This run uses the ASAP7 PDK with modified .lib files. The gates' delay, capacitance and power values were changed, so the results differ from those of the original ASAP7. The other PDK files (.lef, .gds, wire RC) are unchanged.

==> src/rtl/tag_ram_arbiter.sv <==
// rtl/tag_ram_arbiter.sv - Round-robin data/instruction arbiter for a tag RAM with bulk-clear engine
module tag_ram_arbiter #(
  parameter int ADDR_WIDTH = 16,
  parameter int DATA_WIDTH = 32,
  localparam int BE = DATA_WIDTH / 8,
  localparam int LB = $clog2(BE),
  localparam int WA = ADDR_WIDTH - LB
) (
  input  logic                  clk,
  input  logic                  rst_i,
  input  logic                  d_req_i,
  output logic                  d_gnt_o,
  input  logic [ADDR_WIDTH-1:0] d_addr_i,
  input  logic                  d_we_i,
  input  logic [BE-1:0]         d_be_i,
  input  logic                  d_wdata_i,
  output logic                  d_rvalid_o,
  output logic [BE-1:0]         d_rdata_o,
  input  logic                  i_req_i,
  output logic                  i_gnt_o,
  input  logic [ADDR_WIDTH-1:0] i_addr_i,
  output logic                  i_rvalid_o,
  output logic [BE-1:0]         i_rdata_o,
  input  logic                  clr_req_i,
  input  logic [WA-1:0]         clr_start_i,
  input  logic [WA-1:0]         clr_end_i,
  output logic                  clr_busy_o,
  output logic                  clr_done_o,
  output logic                  ram_en_o,
  output logic                  ram_we_o,
  output logic [ADDR_WIDTH-1:0] ram_addr_o,
  output logic [BE-1:0]         ram_be_o,
  output logic                  ram_wdata_o,
  input  logic [BE-1:0]         ram_rdata_i
);

  typedef enum logic {IDLE, CLEAR} state_t;

  state_t        state_q, state_d;
  logic          prio_i_q, prio_i_d;
  logic [WA-1:0] ptr_q, ptr_d;
  logic [WA-1:0] end_q, end_d;
  logic          d_rvalid_q, d_rvalid_d;
  logic          i_rvalid_q, i_rvalid_d;
  logic          done_q, done_d;
  logic          empty_done;

  always_ff @(posedge clk) begin
    if (rst_i) begin
      state_q    <= IDLE;
      prio_i_q   <= 1'b0;
      ptr_q      <= '0;
      end_q      <= '0;
      d_rvalid_q <= 1'b0;
      i_rvalid_q <= 1'b0;
      done_q     <= 1'b0;
    end else begin
      state_q    <= state_d;
      prio_i_q   <= prio_i_d;
      ptr_q      <= ptr_d;
      end_q      <= end_d;
      d_rvalid_q <= d_rvalid_d;
      i_rvalid_q <= i_rvalid_d;
      done_q     <= done_d;
    end
  end

  always_comb begin
    state_d     = state_q;
    prio_i_d    = prio_i_q;
    ptr_d       = ptr_q;
    end_d       = end_q;
    done_d      = 1'b0;
    empty_done  = 1'b0;
    d_gnt_o     = 1'b0;
    i_gnt_o     = 1'b0;
    ram_en_o    = 1'b0;
    ram_we_o    = 1'b0;
    ram_addr_o  = '0;
    ram_be_o    = '0;
    ram_wdata_o = 1'b0;
    if (!rst_i) begin
      case (state_q)
        IDLE: begin
          // prio_i_q set means the data port won last, so instruction wins a tie
          if (d_req_i && (!i_req_i || !prio_i_q)) begin
            d_gnt_o     = 1'b1;
            ram_en_o    = 1'b1;
            ram_we_o    = d_we_i;
            ram_addr_o  = d_addr_i;
            ram_be_o    = d_be_i;
            ram_wdata_o = d_wdata_i;
            prio_i_d    = 1'b1;
          end else if (i_req_i) begin
            i_gnt_o    = 1'b1;
            ram_en_o   = 1'b1;
            ram_addr_o = i_addr_i;
            prio_i_d   = 1'b0;
          end
          if (clr_req_i) begin
            ptr_d   = clr_start_i;
            end_d   = clr_end_i;
            state_d = CLEAR;
          end
        end
        CLEAR: begin
          // During a valid sweep ptr never passes end, so end < ptr only for an empty range
          if (end_q < ptr_q) begin
            empty_done = 1'b1;
            state_d    = IDLE;
          end else begin
            ram_en_o    = 1'b1;
            ram_we_o    = 1'b1;
            ram_addr_o  = {ptr_q, {LB{1'b0}}};
            ram_be_o    = '1;
            ram_wdata_o = 1'b0;
            if (ptr_q == end_q) begin
              done_d  = 1'b1;
              state_d = IDLE;
            end else begin
              ptr_d = ptr_q + {{(WA-1){1'b0}}, 1'b1};
            end
          end
        end
        default: state_d = IDLE;
      endcase
    end
    d_rvalid_d = d_gnt_o;
    i_rvalid_d = i_gnt_o;
  end

  assign d_rvalid_o = d_rvalid_q && !rst_i;
  assign i_rvalid_o = i_rvalid_q && !rst_i;
  assign d_rdata_o  = ram_rdata_i;
  assign i_rdata_o  = ram_rdata_i;
  assign clr_busy_o = (state_q == CLEAR) && !rst_i;
  assign clr_done_o = (done_q || empty_done) && !rst_i;

endmodule

==> config.mk <==
export PLATFORM = asap7
export DESIGN_NAME = tag_ram_arbiter
export DESIGN_NICKNAME = d
export VERILOG_FILES = /design/src/rtl/tag_ram_arbiter.sv
export SDC_FILE = /design/constraint.sdc
export NUM_CORES = 1
export LEC_CHECK = 0
export BC_NLDM_LIB_FILES = /design/modified/asap7sc7p5t_AO_RVT_FF_nldm_211120.lib /design/modified/asap7sc7p5t_INVBUF_RVT_FF_nldm_220122.lib /design/modified/asap7sc7p5t_OA_RVT_FF_nldm_211120.lib /design/modified/asap7sc7p5t_SIMPLE_RVT_FF_nldm_211120.lib /design/modified/asap7sc7p5t_SEQ_RVT_FF_nldm_220123.lib
export BUFFER_PORTS_ARGS = -buffer_cell BUFx2_ASAP7_75t_R
export CELL_PAD_IN_SITES_DETAIL_PLACEMENT = 0
export CELL_PAD_IN_SITES_GLOBAL_PLACEMENT = 1
export CORE_ASPECT_RATIO = 0.5
export CORE_MARGIN = 1.2
export CORE_UTILIZATION = 41
export CORNER = BC
export CTS_BUF_LIST = BUFx4_ASAP7_75t_R BUFx8_ASAP7_75t_R
export DETAILED_ROUTE_END_ITERATION = 8
export PLACE_DENSITY = 0.95
export SYNTH_ARGS = -nofsm -noshare
export SYNTH_HDL_FRONTEND = slang
export SYNTH_SLANG_ARGS = --single-unit
==> constraint.sdc <==
# times in ps, capacitances in fF
create_clock -name clk -period 320 [get_ports clk]
set_input_delay 32 -clock clk [delete_from_list [all_inputs] [get_ports clk]]
set_output_delay 32 -clock clk [all_outputs]
set_load 3 [all_outputs]
==> asap7_excerpts/config.mk <==
# From asap7/config.mk (excerpt)
# The design's config.mk overrides what is set with ?=.
export DONT_USE_CELLS          = *x1p*_ASAP7* *xp*_ASAP7*
export DONT_USE_CELLS          += SDF* ICG*
export IO_PLACER_H             ?= M4
export IO_PLACER_V             ?= M5
export PLACE_DENSITY ?= 0.60
export MIN_ROUTING_LAYER       ?= M2
export MIN_CLK_ROUTING_LAYER   ?= M4
export MAX_ROUTING_LAYER       ?= M7
==> asap7_excerpts/tech.lef <==
# From asap7/lef/asap7_tech_1x_201209.lef (excerpt)
LAYER M1
  TYPE ROUTING ;
  DIRECTION VERTICAL ;
  PITCH 0.036 ;
  WIDTH 0.018 ;
END M1
LAYER M2
  TYPE ROUTING ;
  DIRECTION HORIZONTAL ;
  WIDTH 0.018 ;
  PITCH 0.045 0.036 ;
END M2
LAYER M3
  TYPE ROUTING ;
  DIRECTION VERTICAL ;
  PITCH 0.036 ;
  WIDTH 0.018 ;
END M3
LAYER M4
  TYPE ROUTING ;
  DIRECTION HORIZONTAL ;
  PITCH 0.048 ;
  WIDTH 0.024 ;
END M4
LAYER M5
  TYPE ROUTING ;
  DIRECTION VERTICAL ;
  PITCH 0.048 ;
  WIDTH 0.024 ;
END M5
LAYER M6
  TYPE ROUTING ;
  DIRECTION HORIZONTAL ;
  PITCH 0.064 ;
  WIDTH 0.032 ;
END M6
LAYER M7
  TYPE ROUTING ;
  DIRECTION VERTICAL ;
  PITCH 0.064 ;
  WIDTH 0.032 ;
  TYPE ROUTING ;
  DIRECTION VERTICAL ;
END M7
# From asap7/lef/asap7sc7p5t_28_R_1x_220121a.lef (excerpt)
SITE asap7sc7p5t
  CLASS CORE ;
  SIZE 0.054 BY 0.270 ;
END asap7sc7p5t
==> asap7_excerpts/setRC.tcl <==
# From asap7/setRC.tcl (excerpt)
# Resistance in kohm and capacitance in fF, per um of wire. Final timing uses extracted values instead.
set_layer_rc -layer M2 -resistance 4.62311E-02 -capacitance 1.84542E-01
set_layer_rc -layer M3 -resistance 3.63251E-02 -capacitance 1.53955E-01
set_layer_rc -layer M4 -resistance 2.03083E-02 -capacitance 1.89434E-01
set_layer_rc -layer M5 -resistance 1.93005E-02 -capacitance 1.71593E-01
set_layer_rc -layer M6 -resistance 1.18619E-02 -capacitance 1.76146E-01
set_layer_rc -layer M7 -resistance 1.25311E-02 -capacitance 1.47030E-01
set_wire_rc -signal -resistance 3.23151E-02 -capacitance 1.73323E-01
set_wire_rc -clock -resistance 5.13971E-02 -capacitance 1.44549E-01
==> asap7_excerpts/modified/cells.lib <==
/* modified .lib (not the original values) */
/* Excerpt of the modified library that the flow read. Cells: for some kinds of gate, the type with
   the most total area after synthesis of run 1. It also covers part of the worst setup path after
   layout of run 1. Delay tables are given for some arcs of that path, cut to the rows and columns
   near its slews and loads. Where several tables fit an arc's edges, the slowest sets its delay;
   tables that set no delay on this path are left out. The other tables are samples, cut to their
   first index points. All files have the units and conditions of the first. Other cells, attributes
   and tables are omitted. */
/* /design/modified/asap7sc7p5t_AO_RVT_FF_nldm_211120.lib (modified) */
library (asap7sc7p5t_AO_RVT_FF_nldm_211120) {
  delay_model : table_lookup;
  capacitive_load_unit (1,ff);
  leakage_power_unit : "1pW";
  time_unit : "1ps";
  voltage_unit : "1V";
  nom_voltage : 0.77;
  lu_table_template (delay_template_7x7_x1) {
    variable_1 : input_net_transition;
    variable_2 : total_output_net_capacitance;
  }
  power_lut_template (power_template_7x7_x1) {
    variable_1 : input_transition_time;
    variable_2 : total_output_net_capacitance;
  }
  cell (AO222x2_ASAP7_75t_R) {
    area : 0.17496;
    leakage_power () {
      value : 71.5867;
    }
    pin (Y) {
      direction : output;
      function : "(A1 * A2) + (B1 * B2) + (C1 * C2)";
      max_capacitance : 92.16;
      timing () {
        related_pin : "A2";
        timing_sense : positive_unate;
        timing_type : combinational;
        when : "(A1 * !B1 * !B2 * !C1 * !C2)";
        cell_rise (delay_template_7x7_x1) {
          index_1 ("10, 20, 40");
          index_2 ("1.44, 2.88");
          values ( \
            "13.5875, 15.3479", \
            "14.838, 16.5967", \
            "16.9849, 18.7709" \
          );
        }
      }
      internal_power () {
        related_pin : "C2";
        when : "(!A1 * !A2 * !B1 * !B2 * C1)";
        rise_power (power_template_7x7_x1) {
          index_1 ("5, 10");
          index_2 ("1.44, 2.88, 5.76");
          values ( \
            "0.158726, 0.164578, 0.172037", \
            "0.155376, 0.161124, 0.168839" \
          );
        }
      }
    }
    pin (A1) {
      direction : input;
      capacitance : 0.471247;
    }
    pin (A2) {
      direction : input;
      capacitance : 0.444964;
    }
    pin (B1) {
      direction : input;
      capacitance : 0.468293;
    }
    pin (B2) {
      direction : input;
      capacitance : 0.432556;
    }
    pin (C1) {
      direction : input;
      capacitance : 0.50232;
    }
    pin (C2) {
      direction : input;
      capacitance : 0.469202;
    }
  }
}
/* /design/modified/asap7sc7p5t_INVBUF_RVT_FF_nldm_220122.lib (modified) */
library (asap7sc7p5t_INVBUF_RVT_FF_nldm_211120) {
  lu_table_template (delay_template_7x7_x1) {
    variable_1 : input_net_transition;
    variable_2 : total_output_net_capacitance;
  }
  cell (BUFx2_ASAP7_75t_R) {
    area : 0.0729;
    leakage_power () {
      value : 48.708;
    }
    pin (Y) {
      direction : output;
      function : "A";
      max_capacitance : 92.16;
      timing () {
        related_pin : "A";
        timing_sense : positive_unate;
        timing_type : combinational;
        cell_rise (delay_template_7x7_x1) {
          index_1 ("5, 10");
          index_2 ("1.44, 2.88, 5.76");
          values ( \
            "13.218, 15.6002, 19.8243", \
            "14.8063, 17.1824, 21.4091" \
          );
        }
      }
    }
    pin (A) {
      direction : input;
      capacitance : 0.496256;
    }
  }
  cell (INVx1_ASAP7_75t_R) {
    area : 0.04374;
    leakage_power () {
      value : 17.6127;
    }
    pin (Y) {
      direction : output;
      function : "!A";
      max_capacitance : 46.08;
      timing () {
        related_pin : "A";
        timing_sense : negative_unate;
        timing_type : combinational;
        cell_rise (delay_template_7x7_x1) {
          index_1 ("5, 10, 20");
          index_2 ("0.72, 1.44, 2.88");
          values ( \
            "4.89066, 6.75026, 10.3917", \
            "6.28242, 8.33379, 11.9588", \
            "8.25202, 10.9769, 15.2706" \
          );
        }
      }
    }
    pin (A) {
      direction : input;
      capacitance : 0.635856;
    }
  }
}
/* /design/modified/asap7sc7p5t_OA_RVT_FF_nldm_211120.lib (modified) */
library (asap7sc7p5t_OA_RVT_FF_nldm_211120) {
  lu_table_template (delay_template_7x7_x1) {
    variable_1 : input_net_transition;
    variable_2 : total_output_net_capacitance;
  }
  power_lut_template (power_template_7x7_x1) {
    variable_1 : input_transition_time;
    variable_2 : total_output_net_capacitance;
  }
  cell (OA211x2_ASAP7_75t_R) {
    area : 0.11664;
    leakage_power () {
      value : 76.909;
    }
    pin (Y) {
      direction : output;
      function : "(A1 * B * C) + (A2 * B * C)";
      max_capacitance : 92.16;
      internal_power () {
        related_pin : "C";
        when : "(!A1 * A2 * B)";
        rise_power (power_template_7x7_x1) {
          index_1 ("5, 10");
          index_2 ("1.44, 2.88, 5.76");
          values ( \
            "0.188659, 0.193591, 0.201182", \
            "0.18691, 0.191675, 0.199331" \
          );
        }
      }
    }
    pin (A1) {
      direction : input;
      capacitance : 0.589871;
    }
    pin (A2) {
      direction : input;
      capacitance : 0.621757;
    }
    pin (B) {
      direction : input;
      capacitance : 0.476349;
    }
    pin (C) {
      direction : input;
      capacitance : 0.487514;
    }
  }
  cell (OAI21x1_ASAP7_75t_R) {
    area : 0.11664;
    pin (Y) {
      direction : output;
      function : "(!A1 * !A2) + (!B)";
      max_capacitance : 46.08;
      timing () {
        related_pin : "B";
        timing_sense : negative_unate;
        timing_type : combinational;
        when : "(!A1 * A2)";
        cell_fall (delay_template_7x7_x1) {
          index_1 ("10, 20");
          index_2 ("1.44, 2.88, 5.76");
          values ( \
            "10.7723, 14.1424, 20.8885", \
            "13.4997, 17.5184, 24.3653" \
          );
        }
      }
    }
    pin (A1) {
      direction : input;
      capacitance : 1.35074;
    }
    pin (A2) {
      direction : input;
      capacitance : 1.17602;
    }
    pin (B) {
      direction : input;
      capacitance : 1.50299;
    }
  }
}
/* /design/modified/asap7sc7p5t_SIMPLE_RVT_FF_nldm_211120.lib (modified) */
library (asap7sc7p5t_SIMPLE_RVT_FF_nldm_250407) {
  lu_table_template (delay_template_7x7) {
    variable_1 : input_net_transition;
    variable_2 : total_output_net_capacitance;
  }
  cell (AND2x2_ASAP7_75t_R) {
    area : 0.08748;
    cell_leakage_power : 95.0451;
    leakage_power () {
      value : 95.0451;
    }
    pin (Y) {
      direction : output;
      function : "(A * B)";
      max_capacitance : 92.16;
      timing () {
        related_pin : "B";
        timing_sense : positive_unate;
        timing_type : combinational;
        cell_rise (delay_template_7x7) {
          index_1 ("20, 40");
          index_2 ("11.52, 23.04");
          values ( \
            "23.7417, 34.6277", \
            "26.4045, 37.3118" \
          );
        }
      }
    }
    pin (A) {
      direction : input;
      capacitance : 0.458077;
    }
    pin (B) {
      direction : input;
      capacitance : 0.467379;
    }
  }
  cell (MAJx2_ASAP7_75t_R) {
    area : 0.13122;
    cell_leakage_power : 67.5153;
    leakage_power () {
      value : 67.5153;
    }
    pin (Y) {
      direction : output;
      function : "(A * B) + (A * C) + (B * C)";
      max_capacitance : 92.16;
      timing () {
        related_pin : "A";
        timing_sense : positive_unate;
        timing_type : combinational;
        cell_rise (delay_template_7x7) {
          index_1 ("5, 10");
          index_2 ("1.44, 2.88");
          values ( \
            "11.2197, 12.9555", \
            "12.1948, 13.928" \
          );
        }
      }
    }
    pin (A) {
      direction : input;
      capacitance : 0.554475;
    }
    pin (B) {
      direction : input;
      capacitance : 1.05059;
    }
    pin (C) {
      direction : input;
      capacitance : 0.90473;
    }
  }
  cell (NAND2x1_ASAP7_75t_R) {
    area : 0.08748;
    cell_leakage_power : 40.1625;
    leakage_power () {
      value : 40.1625;
    }
    pin (Y) {
      direction : output;
      function : "(!A) + (!B)";
      max_capacitance : 46.08;
    }
    pin (A) {
      direction : input;
      capacitance : 1.17609;
    }
    pin (B) {
      direction : input;
      capacitance : 1.1778;
    }
  }
  cell (NAND3x1_ASAP7_75t_R) {
    area : 0.16038;
    pin (Y) {
      direction : output;
      function : "(!A) + (!B) + (!C)";
      max_capacitance : 46.08;
      timing () {
        related_pin : "A";
        timing_sense : negative_unate;
        timing_type : combinational;
        cell_rise (delay_template_7x7) {
          index_1 ("20, 40");
          index_2 ("1.44, 2.88, 5.76");
          values ( \
            "15.8083, 20.7586, 29.7531", \
            "20.7963, 27.2231, 37.5151" \
          );
        }
      }
    }
    pin (A) {
      direction : input;
      capacitance : 1.54854;
    }
    pin (B) {
      direction : input;
      capacitance : 1.50634;
    }
    pin (C) {
      direction : input;
      capacitance : 1.45342;
    }
  }
  cell (NOR2x1_ASAP7_75t_R) {
    area : 0.08748;
    cell_leakage_power : 44.9554;
    leakage_power () {
      value : 44.9554;
    }
    pin (Y) {
      direction : output;
      function : "(!A * !B)";
      max_capacitance : 46.08;
      timing () {
        related_pin : "A";
        timing_sense : negative_unate;
        timing_type : combinational;
        cell_rise (delay_template_7x7) {
          index_1 ("5, 10, 20");
          index_2 ("0.72, 1.44");
          values ( \
            "4.66781, 5.96741", \
            "5.50625, 6.84733", \
            "6.58643, 8.18536" \
          );
        }
      }
    }
    pin (A) {
      direction : input;
      capacitance : 1.10033;
    }
    pin (B) {
      direction : input;
      capacitance : 1.11523;
    }
  }
  cell (OR2x2_ASAP7_75t_R) {
    area : 0.08748;
    cell_leakage_power : 76.8953;
    leakage_power () {
      value : 76.8953;
    }
    pin (Y) {
      direction : output;
      function : "(A) + (B)";
      max_capacitance : 92.16;
      timing () {
        related_pin : "A";
        timing_sense : positive_unate;
        timing_type : combinational;
        cell_rise (delay_template_7x7) {
          index_1 ("5, 10");
          index_2 ("1.44, 2.88, 5.76");
          values ( \
            "10.5699, 12.3129, 15.3854", \
            "11.7249, 13.4633, 16.5415" \
          );
        }
      }
    }
    pin (A) {
      direction : input;
      capacitance : 0.442072;
    }
    pin (B) {
      direction : input;
      capacitance : 0.440472;
    }
  }
  cell (XNOR2x2_ASAP7_75t_R) {
    area : 0.16038;
    cell_leakage_power : 121.948;
    leakage_power () {
      value : 121.948;
    }
    pin (Y) {
      direction : output;
      function : "(A * B) + (!A * !B)";
      max_capacitance : 92.16;
      timing () {
        related_pin : "B";
        timing_sense : non_unate;
        timing_type : combinational;
        cell_rise (delay_template_7x7) {
          index_1 ("10, 20, 40");
          index_2 ("1.44, 2.88, 5.76");
          values ( \
            "15.876, 17.5303, 20.4991", \
            "17.7991, 19.4523, 22.4234", \
            "20.4283, 22.0832, 25.0559" \
          );
        }
      }
    }
    pin (A) {
      direction : input;
      capacitance : 0.898259;
    }
    pin (B) {
      direction : input;
      capacitance : 0.841902;
    }
  }
}
/* /design/modified/asap7sc7p5t_SEQ_RVT_FF_nldm_220123.lib (modified) */
library (asap7sc7p5t_SEQ_RVT_FF_nldm_220123) {
  lu_table_template (delay_template_7x7) {
    variable_1 : input_net_transition;
    variable_2 : total_output_net_capacitance;
  }
  power_lut_template (passive_power_template_7x1) {
    variable_1 : input_transition_time;
  }
  cell (DFFHQNx1_ASAP7_75t_R) {
    area : 0.2916;
    leakage_power () {
      value : 91.9258;
    }
    pin (QN) {
      direction : output;
      function : "IQN";
      max_capacitance : 46.08;
      timing () {
        related_pin : "CLK";
        timing_sense : non_unate;
        timing_type : rising_edge;
        cell_rise (delay_template_7x7) {
          index_1 ("10, 20");
          index_2 ("1.44, 2.88, 5.76");
          values ( \
            "24.7164, 28.2062, 34.054", \
            "26.384, 29.8692, 35.7048" \
          );
        }
      }
    }
    pin (CLK) {
      direction : input;
      capacitance : 0.610752;
      internal_power () {
        when : "(!D * !QN)";
        fall_power (passive_power_template_7x1) {
          index_1 ("5, 10");
          values ( \
            "0.686142, 0.680603" \
          );
        }
      }
    }
    pin (D) {
      direction : input;
      capacitance : 0.726979;
    }
    ff (IQN,IQNN) {
      clocked_on : "CLK";
      next_state : "!D";
    }
  }
}
Results with the modified .lib:
# Cells and area after synthesis of run 1, for the excerpt's cell types
[synth_cell_usage]
columns = ["cell_type", "count", "area_um2"]
rows = [
  ["DFFHQNx1", 33, 9.623],
  ["OA211x2", 26, 3.033],
  ["AO222x2", 14, 2.449],
  ["XNOR2x2", 15, 2.406],
  ["NAND2x1", 27, 2.362],
  ["BUFx2", 25, 1.822],
  ["AND2x2", 15, 1.312],
  ["INVx1", 24, 1.050],
  ["OR2x2", 11, 0.962],
  ["OAI21x1", 7, 0.816],
  ["NOR2x1", 8, 0.700],
  ["MAJx2", 2, 0.262],
  ["NAND3x1", 1, 0.160],
  ["other types (20)", 73, 8.150],
  ["all cells", 281, 35.109],
]

# Cell delays on the worst setup path of the routed design of run 1
# Loads are pin plus wire capacitance. Wire resistance can move a delay away from a plain table lookup.
[layout_path_start]
kind = "register to output"
launch_clock_arrival_ps = 42.5
[layout_arcs]
columns = ["cell_type", "arc", "edge_in_out", "wire_delay_in_ps", "input_slew_ps", "fanout", "load_cap_fF", "cell_delay_ps", "out_arrival_ps"]
rows = [
  ["DFFHQNx1", "CLK -> QN", "rise -> rise", 0.0, 18.1, 6, 5.59, 34.8, 77.3],
  ["XNOR2x2", "B -> Y", "rise -> rise", 0.4, 26.9, 1, 0.76, 17.9, 95.7],
  ["OA211x2", "B -> Y", "rise -> rise", 0.1, 5.2, 2, 1.21, 22.5, 118.3],
  ["AND4x1", "D -> Y", "rise -> rise", 0.1, 11.0, 3, 3.26, 22.0, 140.3],
  ["OAI21x1", "B -> Y", "rise -> fall", 0.2, 18.3, 2, 3.10, 17.3, 157.9],
  ["NAND3x1", "A -> Y", "fall -> rise", 0.2, 23.1, 2, 1.55, 17.0, 175.1],
  ["AND2x2", "B -> Y", "rise -> rise", 0.1, 21.4, 21, 12.73, 24.0, 199.2],
  ["AO222x2", "A2 -> Y", "rise -> rise", 2.3, 32.1, 1, 0.56, 15.1, 216.5],
  ["BUFx2", "A -> Y", "rise -> rise", 0.0, 5.3, 1, 3.33, 16.2, 232.7],
]
[layout_capture]
arrival_ps = 233.1
t_required_ps = 288.0
setup_slack_ps = 54.9

Results with the modified .lib:
==> reports/metrics.csv, run 1 <==
stage;metric;value;unit
pwr;finalPower;0.591;mW
critical_path;arrival;233;ps
drt;antenna_left;0;
pwr;p_per_area;13900;nW/um2
timing;slew_violations;0;
pwr;p_switching;0.257;mW
placed_design;dp_hpwl;730;um
timing;relSlewSlack;71.4;%
clocking;cts-root-buf;BUFx4;
floorplanning;initial_core_util;43.4;%
final_layout;nets;436;
critical_path;slowest_stage;DFFHQNx1;
synth;synthArstFlopShare;0;%
timing;max_freq;3770;MHz
timing;timing.final.crit_share;82.9;%
placed_design;place_congestion;0.516;
pwr;p_leak;17.5;nW
min_path;hold_path.class;in2reg;
timing;min_period;265;ps
synth;synth-seq-area-share;27.4;%
grt;grt_overflow_total;0;
final_layout;area_growth_syn_to_layout;20.7;%
timing;setup_viol;0;
pwr;p_sw_share;43.5;%
pwr;clock_power_share;14.0;%
drt;routedWlPerCell;2.23;um
synth;synthTopCellsByCount;DFFHQNx1 (33), NAND2x1 (27), OA211x2 (26);
floorplanning;die_height;8.94;um
critical_path;cp-start-kind;register;
synth;ys_ff_latch;33;
floorplanning;core.rowCount;23;
critical_path;end_kind;output pin;
synth;syn-mean-instance-area;0.125;um2
timing;tns;0;ps
drt;routed_wl;911;um
pwr;p_int;0.334;mW
critical_path;criticalPathCategory;reg2out;
final_layout;fin_cells;408;
clocking;cts_buffers;5;
critical_path;crit_fanout;21;
drt;via_per_inst;7.44;
timing;hold_viol_final;0;
grt;grt_max_degree;29;
floorplanning;ioPinCount;112;
floorplanning;die_width;15.5;um
synth;yosysTopAreaCellShare;27.4;%
clocking;cts_setup_buffers;0;
critical_path;critical-path-max-stage-delay;35;ps
status;outcome;finished, final reports clean;
synth;yosysTopAreaCell;DFFHQNx1;
final_layout;final_util;52.4;%
drt;drc;0;
synth;ys_types;33;
critical_path;path_buf_inv;1;
grt;track_usage;7.82;%
synth;synthMostInstantiatedCell;DFFHQNx1;
timing;setup_ws;54.9;ps
timing;rsz0062_at_grt;false;
critical_path;crit_family;simple AND/OR/NAND/NOR gates;
grt;grt_pass1_wl;1.39;mm
clocking;clockBufferDepth;2;
clocking;cts_tree;done;
clocking;clk_pin_slew_worst_paths;18;ps
clocking;cts_resized;0;
timing;worst_pin_slew;91.5;ps
critical_path;required;288;ps
timing;clock_skew;2.96;ps
synth;synthesis.nets;356;
drt;drtIter0Drc;39;
final_layout;insertedDiodeCount;0;
drt;num_vias;3034;
pwr;seq_power_share;38.9;%
clocking;insertion_delay;43;ps
clocking;clock-sinks;33;
flow_run;maxCapViolCount;0;
pwr;worst_ir_drop_vdd;4.53;mV
floorplanning;die-area;138;um2
grt;grt_pass1_vias;2856;
placed_design;pre_cts_slack;102;ps
clocking;holdBufCountCts;0;
synth;synth_ff_type;DFFHQNx1;
pwr;combPwrFrac;47.0;%
placed_design;port_buffers;99;
final_layout;drive_above_1_share;57.2;%
synth;syn-cell-area;35.1;um2
placed_design;placedCellCount;400;
drt;drtPass1Iterations;3;
synth;yosys_warnings;1;
critical_path;worstPathCellList;XNOR2x2, OA211x2, AND4x1, OAI21x1, NAND3x1, AND2x2, AO222x2, BUFx2;
synth;synthTopCellsByArea;DFFHQNx1 (27%), OA211x2 (8.6%), AO222x2 (7.0%), XNOR2x2 (6.9%), NAND2x1 (6.7%);
clocking;h-tree-depth;2;
synth;syn_inst;281;
floorplanning;core;80.8;um2
-- sequential cells by signal, summed over array words and instances (netlist names) --
register	flops
ptr_q	14
prio_i_q	1
d_rvalid_q	1
i_rvalid_q	1
done_q	1
state_q	1
end_q	14
-- metrics by stage --
| step | area (um2) | hold slack (ps) |
|---|---|---|
| 2_1_floorplan | 35.1 | 28.5 |
| 3_3_place_gp | 41.7 | 31.1 |
| 3_5_place_dp | 41.7 | 32.2 |
| 4_1_cts | 42.4 | 4.21 |
| 5_1_grt | 42.4 | 2.95 |
| 6_report | 42.4 | 4.49 |
-- power groups by stage --
| stage | registers, mW | logic, mW | clock network (mW) |
|---|---|---|---|
| floorplan | 0.220 | 0.249 | 0 |
| global placement | 0.234 | 0.271 | 0 |
| detailed placement | 0.235 | 0.276 | 0 |
| CTS | 0.230 | 0.278 | 0.0825 |
| global route | 0.233 | 0.293 | 0.0894 |
| finish | 0.230 | 0.278 | 0.0830 |
-- placed cells by master (no fill, tap or decap), types with 2 or more instances in the layout --
cell      instances
AOI21x1           2
AO222x2          14
AND4x1            4
OR2x2            11
BUFx3             3
INVx1            24
NAND2x1          27
MAJx2             2
OR5x1             3
AND2x2           15
INVx2             2
DFFHQNx1         33
NOR2x1            8
BUFx4             5
OA21x2           10
OA211x2          26
XNOR2x2          15
OAI21x1           7
AO31x2            2
OR3x1             8
AND3x1           10
AOI221x1          3
BUFx2            99
AO22x1            4
AO21x1           15
OAI22x1           2
-- area by class of cell --
cell class              instances  area, um2
well taps                      46       1.34
fillers                       448       38.4
inverters                      24       1.05
repair buffers                102       7.48
clock inverters                 3      0.190
flip-flops and latches         33       9.62
clock buffers                   5      0.510
multi-input cells             195       22.2
-- cells by family (layout without fill, tap and decap cells) --
group           Yosys count  after routing  share of synthesized area, %
xor+xnor                 16             16                          7.35
fa+ha+maj                 2              2                         0.748
compound gates           89             89                          32.5
simple gates             88             88                          22.6
buf+inv                  53            134                          9.43
flops                    33             33                          27.4
-- per-layer routing --
metal	global-route usage [%]	wire [um]	vias up
M3	15.8	425	212
M1	-	-	1164
M4	2.55	79	97
M6	0	0	0
M7	0	0	-
M2	15.7	307	1561
M5	4.24	97	0
-- final timing paths --
kind                          from               endpoint  cells past startpoint  slack [ps]
min reg2reg  ptr_q[7]$_SDFFE_PP0P_  ptr_q[7]$_SDFFE_PP0P_                      1          32
max          ptr_q[9]$_SDFFE_PP0P_         ram_addr_o[13]                      8          55
max reg2reg  ptr_q[9]$_SDFFE_PP0P_  ptr_q[4]$_SDFFE_PP0P_                      7         106
min                        i_req_i  i_rvalid_q$_SDFF_PP0_                      2           4
No activity file was read; power rests on OpenSTA's default activity.
==> run 2, diff against run 1 <==
Settings changed: ABC_AREA set to 1, CORE_UTILIZATION 41 to 40.
Clock period 320 ps to 253 ps, I/O delays scaled along.
Results with the modified .lib:
==> run 2 against run 1 <==
Compared with the run above:
- cell count up 29%
- global-route usage down 0.82 points
- sequential share of layout area down 3.7 points
- worst hold slack worse by 2.6 ps
- highest routed layer unchanged
==> reports/metrics.csv, run 2 <==
stage;metric;value;unit;change
timing;hold_viol_final;0;;unchanged
drt;routed_wl;958;um;+5.2%
critical_path;criticalPathCategory;reg2out;;
critical_path;worstPathCellList;INVx2, NOR2x1, AND3x1, AOI22x1, INVx1, AOI21x1, INVx1, BUFx2;;
final_layout;multi_input_area;26.8;um2;+21%
synth;synth_ff_type;DFFHQNx1;;
final_layout;area_growth_syn_to_layout;16.5;%;
drt;drtPass1Iterations;2;;-1
synth;syn-mean-instance-area;0.110;um2;-12%
synth;synth-seq-area-share;22.1;%;-5.3 points
placed_design;place_congestion;0.548;;+6.4%
drt;num_vias;3374;;+11%
clocking;clockBufferDepth;2;;unchanged
synth;synthTopCellsByCount;INVx1 (95), NOR2x1 (50), AOI21x1 (48);;
flow_run;maxCapViolCount;0;;unchanged
critical_path;crit_family;simple AND/OR/NAND/NOR gates;;
final_layout;insertedDiodeCount;0;;unchanged
floorplanning;core.rowCount;26;;+13%
clocking;cts_tree;done;;
final_layout;final-seq-area;9.62;um2;unchanged
timing;rsz0062_at_grt;false;;
floorplanning;die_width;17.2;um;+11%
critical_path;path_buf_inv;4;;+3
pwr;p_per_area;12300;nW/um2;-12%
timing;relSlewSlack;72.5;%;+1.1 points
drt;via_per_inst;6.39;;-14%
pwr;p_leak;19.9;nW;+14%
clocking;h-tree-depth;2;;unchanged
floorplanning;core;103;um2;+28%
critical_path;required;228;ps;-60 ps
grt;grt_pass1_vias;3204;;+12%
grt;grt_overflow_total;0;;unchanged
critical_path;cp-start-kind;register;;
synth;synthTopCellsByArea;DFFHQNx1 (22%), AOI21x1 (13%), NOR2x1 (10%), INVx1 (9.5%), AOI22x1 (6.0%);;
timing;timing.final.crit_share;92.1;%;
synth;synthesis.nets;469;;+32%
pwr;clock_power_share;17.5;%;+3.5 points
placed_design;port_buffers;99;;unchanged
critical_path;arrival;208;ps;-25 ps
pwr;p_sw_share;45.8;%;+2.3 points
clocking;cts-root-buf;BUFx4;;
clocking;clk_pin_slew_worst_paths;18;ps;about the same
synth;synthMostInstantiatedCell;INVx1;;
floorplanning;die-area;168;um2;+21%
synth;syn-cell-area;43.5;um2;+24%
timing;slew_violations;0;;unchanged
drt;routedWlPerCell;1.81;um;-19%
final_layout;final_common_cell;BUFx2;;
pwr;p_int;0.338;mW;+1.3%
pwr;seq_power_share;39.4;%;+0.5 points
timing;setup_viol;0;;unchanged
status;outcome;finished, final reports clean;;
grt;track_usage;7.01;%;-0.82 points
final_layout;fin_area;50.7;um2;+20%
floorplanning;ioPinCount;112;;unchanged
clocking;clock-sinks;33;;unchanged
critical_path;critical-path-max-stage-delay;51;ps;+16 ps
floorplanning;die_height;9.78;um;+9.3%
drt;drtIter0Drc;62;;+59%
synth;yosysTopAreaCell;DFFHQNx1;;
timing;min_period;233;ps;
grt;grt_pass1_wl;1.54;mm;+10%
floorplanning;initial_core_util;42.2;%;-1.2 points
final_layout;final_util;49.2;%;-3.3 points
synth;yosysTopAreaCellShare;22.1;%;-5.3 points
min_path;hold_path.class;in2reg;;
synth;synthArstFlopShare;0;%;unchanged
placed_design;dpl_cell_area;49.7;um2;+19%
critical_path;end_kind;output pin;;
critical_path;slowest_stage;DFFHQNx1;;
final_layout;fillers;553;;+23%
critical_path;crit_fanout;17;;-19%
pwr;combPwrFrac;43.0;%;-4.0 points
clocking;insertion_delay;44;ps;about the same
pwr;worst_ir_drop_vdd;3.38;mV;-25%
timing;worst_pin_slew;88.1;ps;-3.40 ps
drt;antenna_left;0;;unchanged
final_layout;reg_top3;end_q (14), ptr_q (14);;
pwr;p_switching;0.286;mW;+11%
drt;drc;0;;unchanged
synth;ys_types;30;;-9.1%
synth;syn_inst;394;;+40%
final_layout;layout_common_cells;BUFx2 (101), INVx1 (95), NOR2x1 (49);;
clocking;cts_buffers;5;;unchanged
timing;clock_skew;2.99;ps;+0.0316 ps
grt;grt_max_degree;28;;-3.4%
final_layout;drive_above_1_share;36.6;%;-21 points
critical_path;crit_top_cell;INVx1;;
timing;max_freq;4290;MHz;
timing;tns;0;ps;unchanged
synth;ys_ff_latch;33;;unchanged
synth;yosys_warnings;1;;unchanged
clocking;cts_setup_buffers;0;;unchanged
final_layout;nets;550;;+26%
placed_design;dp_hpwl;791;um;+8.3%
run 2: changes by cell type in the layout (fill, tap and decap cells not counted), moves of 6 or more:
cell	change
NAND2x1	-15
XNOR2x2	-14
XOR2x2	+14
OAI21x1	-6
AOI22x1	+17
INVx1	+71
OA211x2	-17
OR3x1	-8
OR2x2	-11
AO222x2	-14
NOR3x1	+12
NOR2x1	+41
AOI21x1	+46
run 2: tightest hold or removal path, delay by kind of cell:
| kind | cells | cell delay (ps) |
|---|---|---|
| simple gates | 2 | 9 |
| compound gates | 2 | 7 |
| buf+inv | 1 | 11 |
run 2: power groups by stage:
stage / sequential (mW) / clock (mW) / combinational (mW)
after CTS: 0.246 / 0.112 / 0.269
after global placement: 0.252 / 0 / 0.266
final: 0.246 / 0.109 / 0.268
after detailed placement: 0.252 / 0 / 0.268
after global routing: 0.248 / 0.117 / 0.286
after floorplan: 0.237 / 0 / 0.245
run 2: final timing paths:
path / startpoint / to / slack [ps] / cells after the start
worst max-delay path: state_q$_SDFF_PP0_ / ram_addr_o[9] / 20 / 8
worst max register to register: ptr_q[5]$_SDFFE_PP0P_ / ptr_q[12]$_SDFFE_PP0P_ / 74 / 11
worst min-delay path: clr_start_i[9] / ptr_q[9]$_SDFFE_PP0P_ / 2 / 5
worst min register to register: end_q[3]$_SDFFE_PP0P_ / end_q[3]$_SDFFE_PP0P_ / 28 / 1
run 2: metrics by stage:
stage               total power [mW]  setup WS, ps  instances  hold slack [ps]
detailed placement             0.520          50.6        518             27.6
global route                   0.651          7.93        528             1.09
floorplan                      0.482          84.8        394             24.5
CTS                            0.627          3.62        528             1.23
global placement               0.518          51.5        518             27.1
finish                         0.624          20.0        528             1.88
run 2: area by class of cell:
class	instances	share of cell area, %
Timing Repair Buffer	104	15.0
Tap cell	52	2.99
Multi-Input combinational cell	233	52.9
Clock inverter	3	0.489
Sequential cell	33	19.0
Clock buffer	5	1.01
Inverter	98	8.54
run 2: cell families (layout without fill, tap and decap cells):
| kind of cell | count (synthesis) | after routing | synth area share (%) |
|---|---|---|---|
| buffers and inverters | 128 | 210 | 16.3 |
| AOI/OAI and AO/OA | 108 | 108 | 30.2 |
| and+or+nand+nor | 101 | 101 | 22.7 |
| DFF | 33 | 33 | 22.1 |
| xor gates and xnor gates | 19 | 19 | 7.14 |
| adders and majority gates | 5 | 5 | 1.51 |
run 2: timing repair:
item | in CTS | in global routing
hold buffers | 2 | 0
endpoints found under the hold margin | 2 | 0
setup endpoints to repair | 0 | 20
resized for setup | 0 | 1
run 2: layer usage:
metal / up-vias / track usage, % / wire length, um
M7: - / 0 / 0
M6: 0 / 0 / 0
M5: 0 / 2.64 / 53
M4: 68 / 3.16 / 102
M3: 209 / 11.0 / 370
M2: 1712 / 17.7 / 432
M1: 1385 / - / -
==> run 3, diff against run 2 <==
Settings changed: CORE_MARGIN 1.2 to 0.5.
Results with the modified .lib:
==> run 3 against run 2 <==
Compared with the run above:
- die area down 21%
- count of clock-buffer cells in the layout unchanged
- fmax down 0.83%
==> reports/metrics.csv, run 3 (synthesis gave the netlist of run 2 again) <==
stage;metric;value;unit;change
drt;routedWlPerCell;1.65;um;-9.0%
pwr;combPwrFrac;43.0;%;about the same
timing;max_freq;4260;MHz;-0.83%
final_layout;reg_top3;end_q (14), ptr_q (14);;
placed_design;placedCellCount;520;;+0.39%
final_layout;nets;550;;unchanged
grt;grtUsagem3;14.1;%;+3.1 points
clocking;clockBufferDepth;2;;unchanged
critical_path;end_kind;output pin;;
floorplanning;die_height;8.38;um;-14%
grt;grt_overflow_total;0;;unchanged
critical_path;worstPathCellList;INVx1, NOR2x1, INVx1, MAJx2, INVx1, AOI21x1, INVx1, NOR2x1, AND2x2, NOR2x2, AOI21x1, INVx1, BUFx2;;
placed_design;dp_hpwl;708;um;-10%
placed_design;place_congestion;0.545;;-0.64%
floorplanning;die-area;132;um2;-21%
drt;drtIter0Drc;75;;+21%
grt;busiest_layer;M2;;
timing;setup_viol;0;;unchanged
critical_path;reg2reg_depth;11;;unchanged
grt;grtUsagem2;21.5;%;+3.8 points
pwr;p_leak;20.0;nW;+0.26%
clocking;cts_tree;done;;
critical_path;required;228;ps;about the same
flow_run;maxCapViolCount;0;;unchanged
critical_path;path_buf_inv;6;;+2
final_layout;final_common_cell;BUFx2;;
min_path;hold_path.class;in2reg;;
floorplanning;core.rowCount;27;;+3.8%
critical_path;r2r_end;ptr_q[11]$_SDFFE_PP0P_;;
pwr;p_int;0.339;mW;+0.32%
pwr;p_per_area;12400;nW/um2;+1.1%
critical_path;r2r_start;ptr_q[5]$_SDFFE_PP0P_;;
drt;routed_wl;875;um;-8.7%
critical_path;crit_top_cell;INVx1;;
floorplanning;ioPinCount;112;;unchanged
timing;relSlewSlack;71.1;%;-1.4 points
clocking;clk_pin_slew_worst_paths;22;ps;+4 ps
min_path;hold_path.startpoint;clr_start_i[9];;
pwr;seq_power_share;38.3;%;-1.1 points
drt;drtPass1Iterations;4;;+2
clocking;h-tree-depth;2;;unchanged
min_path;holdPathEnd;ptr_q[9]$_SDFFE_PP0P_;;
pwr;p_switching;0.293;mW;+2.4%
clocking;cts-root-buf;BUFx4;;
timing;rsz0062_at_grt;false;;
timing;slew_violations;0;;unchanged
grt;grt_pass1_vias;3095;;-3.4%
final_layout;insertedDiodeCount;0;;unchanged
floorplanning;initial_core_util;40.6;%;-1.6 points
grt;use_m4;3.23;%;+0.064 points
critical_path;criticalPathCategory;reg2out;;
critical_path;slowest_stage;DFFHQNx1;;
timing;timing.final.crit_share;92.9;%;+0.77 points
critical_path;arrival;210;ps;+2 ps
floorplanning;die_width;15.8;um;-8.2%
pwr;worst_ir_drop_vdd;4.03;mV;+19%
timing;worst_pin_slew;92.4;ps;+4.32 ps
final_layout;final_util;47.5;%;-1.7 points
final_layout;fin_area;50.8;um2;+0.23%
timing;tns;0;ps;unchanged
pwr;clock_power_share;18.7;%;+1.2 points
timing;hold_viol_final;0;;unchanged
timing;clock_skew;3.63;ps;+0.637 ps
min_path;min_path_cells;5;;unchanged
critical_path;critical-path-max-stage-delay;32;ps;-19 ps
clocking;cts_buffers;5;;unchanged
placed_design;dpl_cell_area;49.8;um2;+0.12%
timing;min_period;235;ps;+1.94 ps
drt;via_per_inst;6.21;;-2.8%
final_layout;fin_cells;530;;+0.38%
final_layout;area_growth_syn_to_layout;16.8;%;
critical_path;cp-start-kind;register;;
clocking;insertion_delay;45;ps;about the same
final_layout;final-seq-area;9.62;um2;unchanged
critical_path;ff2ff_setup_slack;67;ps;-7 ps
critical_path;crit_fanout;21;;+4
floorplanning;core;107;um2;+3.8%
final_layout;fillers;595;;+7.6%
pwr;p_sw_share;46.3;%;+0.52 points
grt;track_usage;8.33;%;+1.3 points
clocking;clock-sinks;33;;unchanged
final_layout;layout_common_cells;BUFx2 (101), INVx1 (95), NOR2x1 (49);;
drt;drc;0;;unchanged
final_layout;drive_above_1_share;36.6;%;unchanged
final_layout;multi_input_area;26.8;um2;unchanged
grt;grt_pass1_wl;1.39;mm;-9.7%
drt;antenna_left;0;;unchanged
drt;num_vias;3293;;-2.4%
status;outcome;finished, final reports clean;;
placed_design;port_buffers;99;;unchanged
critical_path;crit_family;buffers and inverters;;
grt;grt_max_degree;28;;unchanged
## run 3: per-stage QoR
| stage | hold slack (ps) | setup slack (ps) | power, mW |
|---|---|---|---|
| 2_1_floorplan | 24.5 | 84.8 | 0.482 |
| 3_3_place_gp | 26.5 | 51.5 | 0.517 |
| 3_5_place_dp | 26.9 | 50.2 | 0.519 |
| 4_1_cts | 0.768 | 1.88 | 0.635 |
| 5_1_grt | 0.472 | 6.77 | 0.657 |
| 6_report | 0.970 | 18.1 | 0.632 |
## run 3: power by group through the flow
stage	clock network (mW)	registers, mW	logic (mW)
6_report	0.118	0.242	0.271
5_1_grt	0.126	0.244	0.287
4_1_cts	0.121	0.242	0.272
3_5_place_dp	0	0.249	0.270
3_3_place_gp	0	0.248	0.269
2_1_floorplan	0	0.237	0.245
## run 3: cell type report
cell class | instances | share of cell area, %
multi-input combinational | 233 | 52.8
sequential | 33 | 18.9
timing repair buffer | 104 | 15.0
inverter | 98 | 8.52
tap | 54 | 3.10
clock buffer | 5 | 1.00
clock inverter | 3 | 0.603
## run 3: worst max-delay path by stage
| stage | from | to | slack, ps | cells after the start |
|---|---|---|---|---|
| CTS | ptr_q[10]$_SDFFE_PP0P_ | ram_en_o | 2 | 13 |
| global route | ptr_q[10]$_SDFFE_PP0P_ | ram_be_o[1] | 7 | 13 |
| floorplan | ptr_q[10]$_SDFFE_PP0P_ | ram_be_o[0] | 85 | 13 |
| finish | ptr_q[10]$_SDFFE_PP0P_ | ram_en_o | 18 | 13 |
| global placement | ptr_q[10]$_SDFFE_PP0P_ | ram_en_o | 51 | 13 |
| detailed placement | ptr_q[10]$_SDFFE_PP0P_ | ram_en_o | 50 | 13 |
## run 3: worst register-to-register path: cells and delay by family (launching register included)
family | cells | stage delay [ps]
compound gates | 4 | 46
simple gates | 3 | 33
flops | 1 | 37
buf+inv | 3 | 51
xor+xnor | 1 | 16
## run 3: repair_timing
action | CTS | global route
resized for setup | 0 | 1
endpoints found under the hold margin | 2 | 0
setup buffers | 0 | 0
setup endpoints to repair | 0 | 20
hold buffers | 2 | 0
## run 3: layer usage
metal / routed length (um) / part of all wire (%)
M4: 91 / 10
M6: 0 / 0
M3: 353 / 40
M2: 400 / 46
M7: 0 / 0
M5: 29 / 3.3
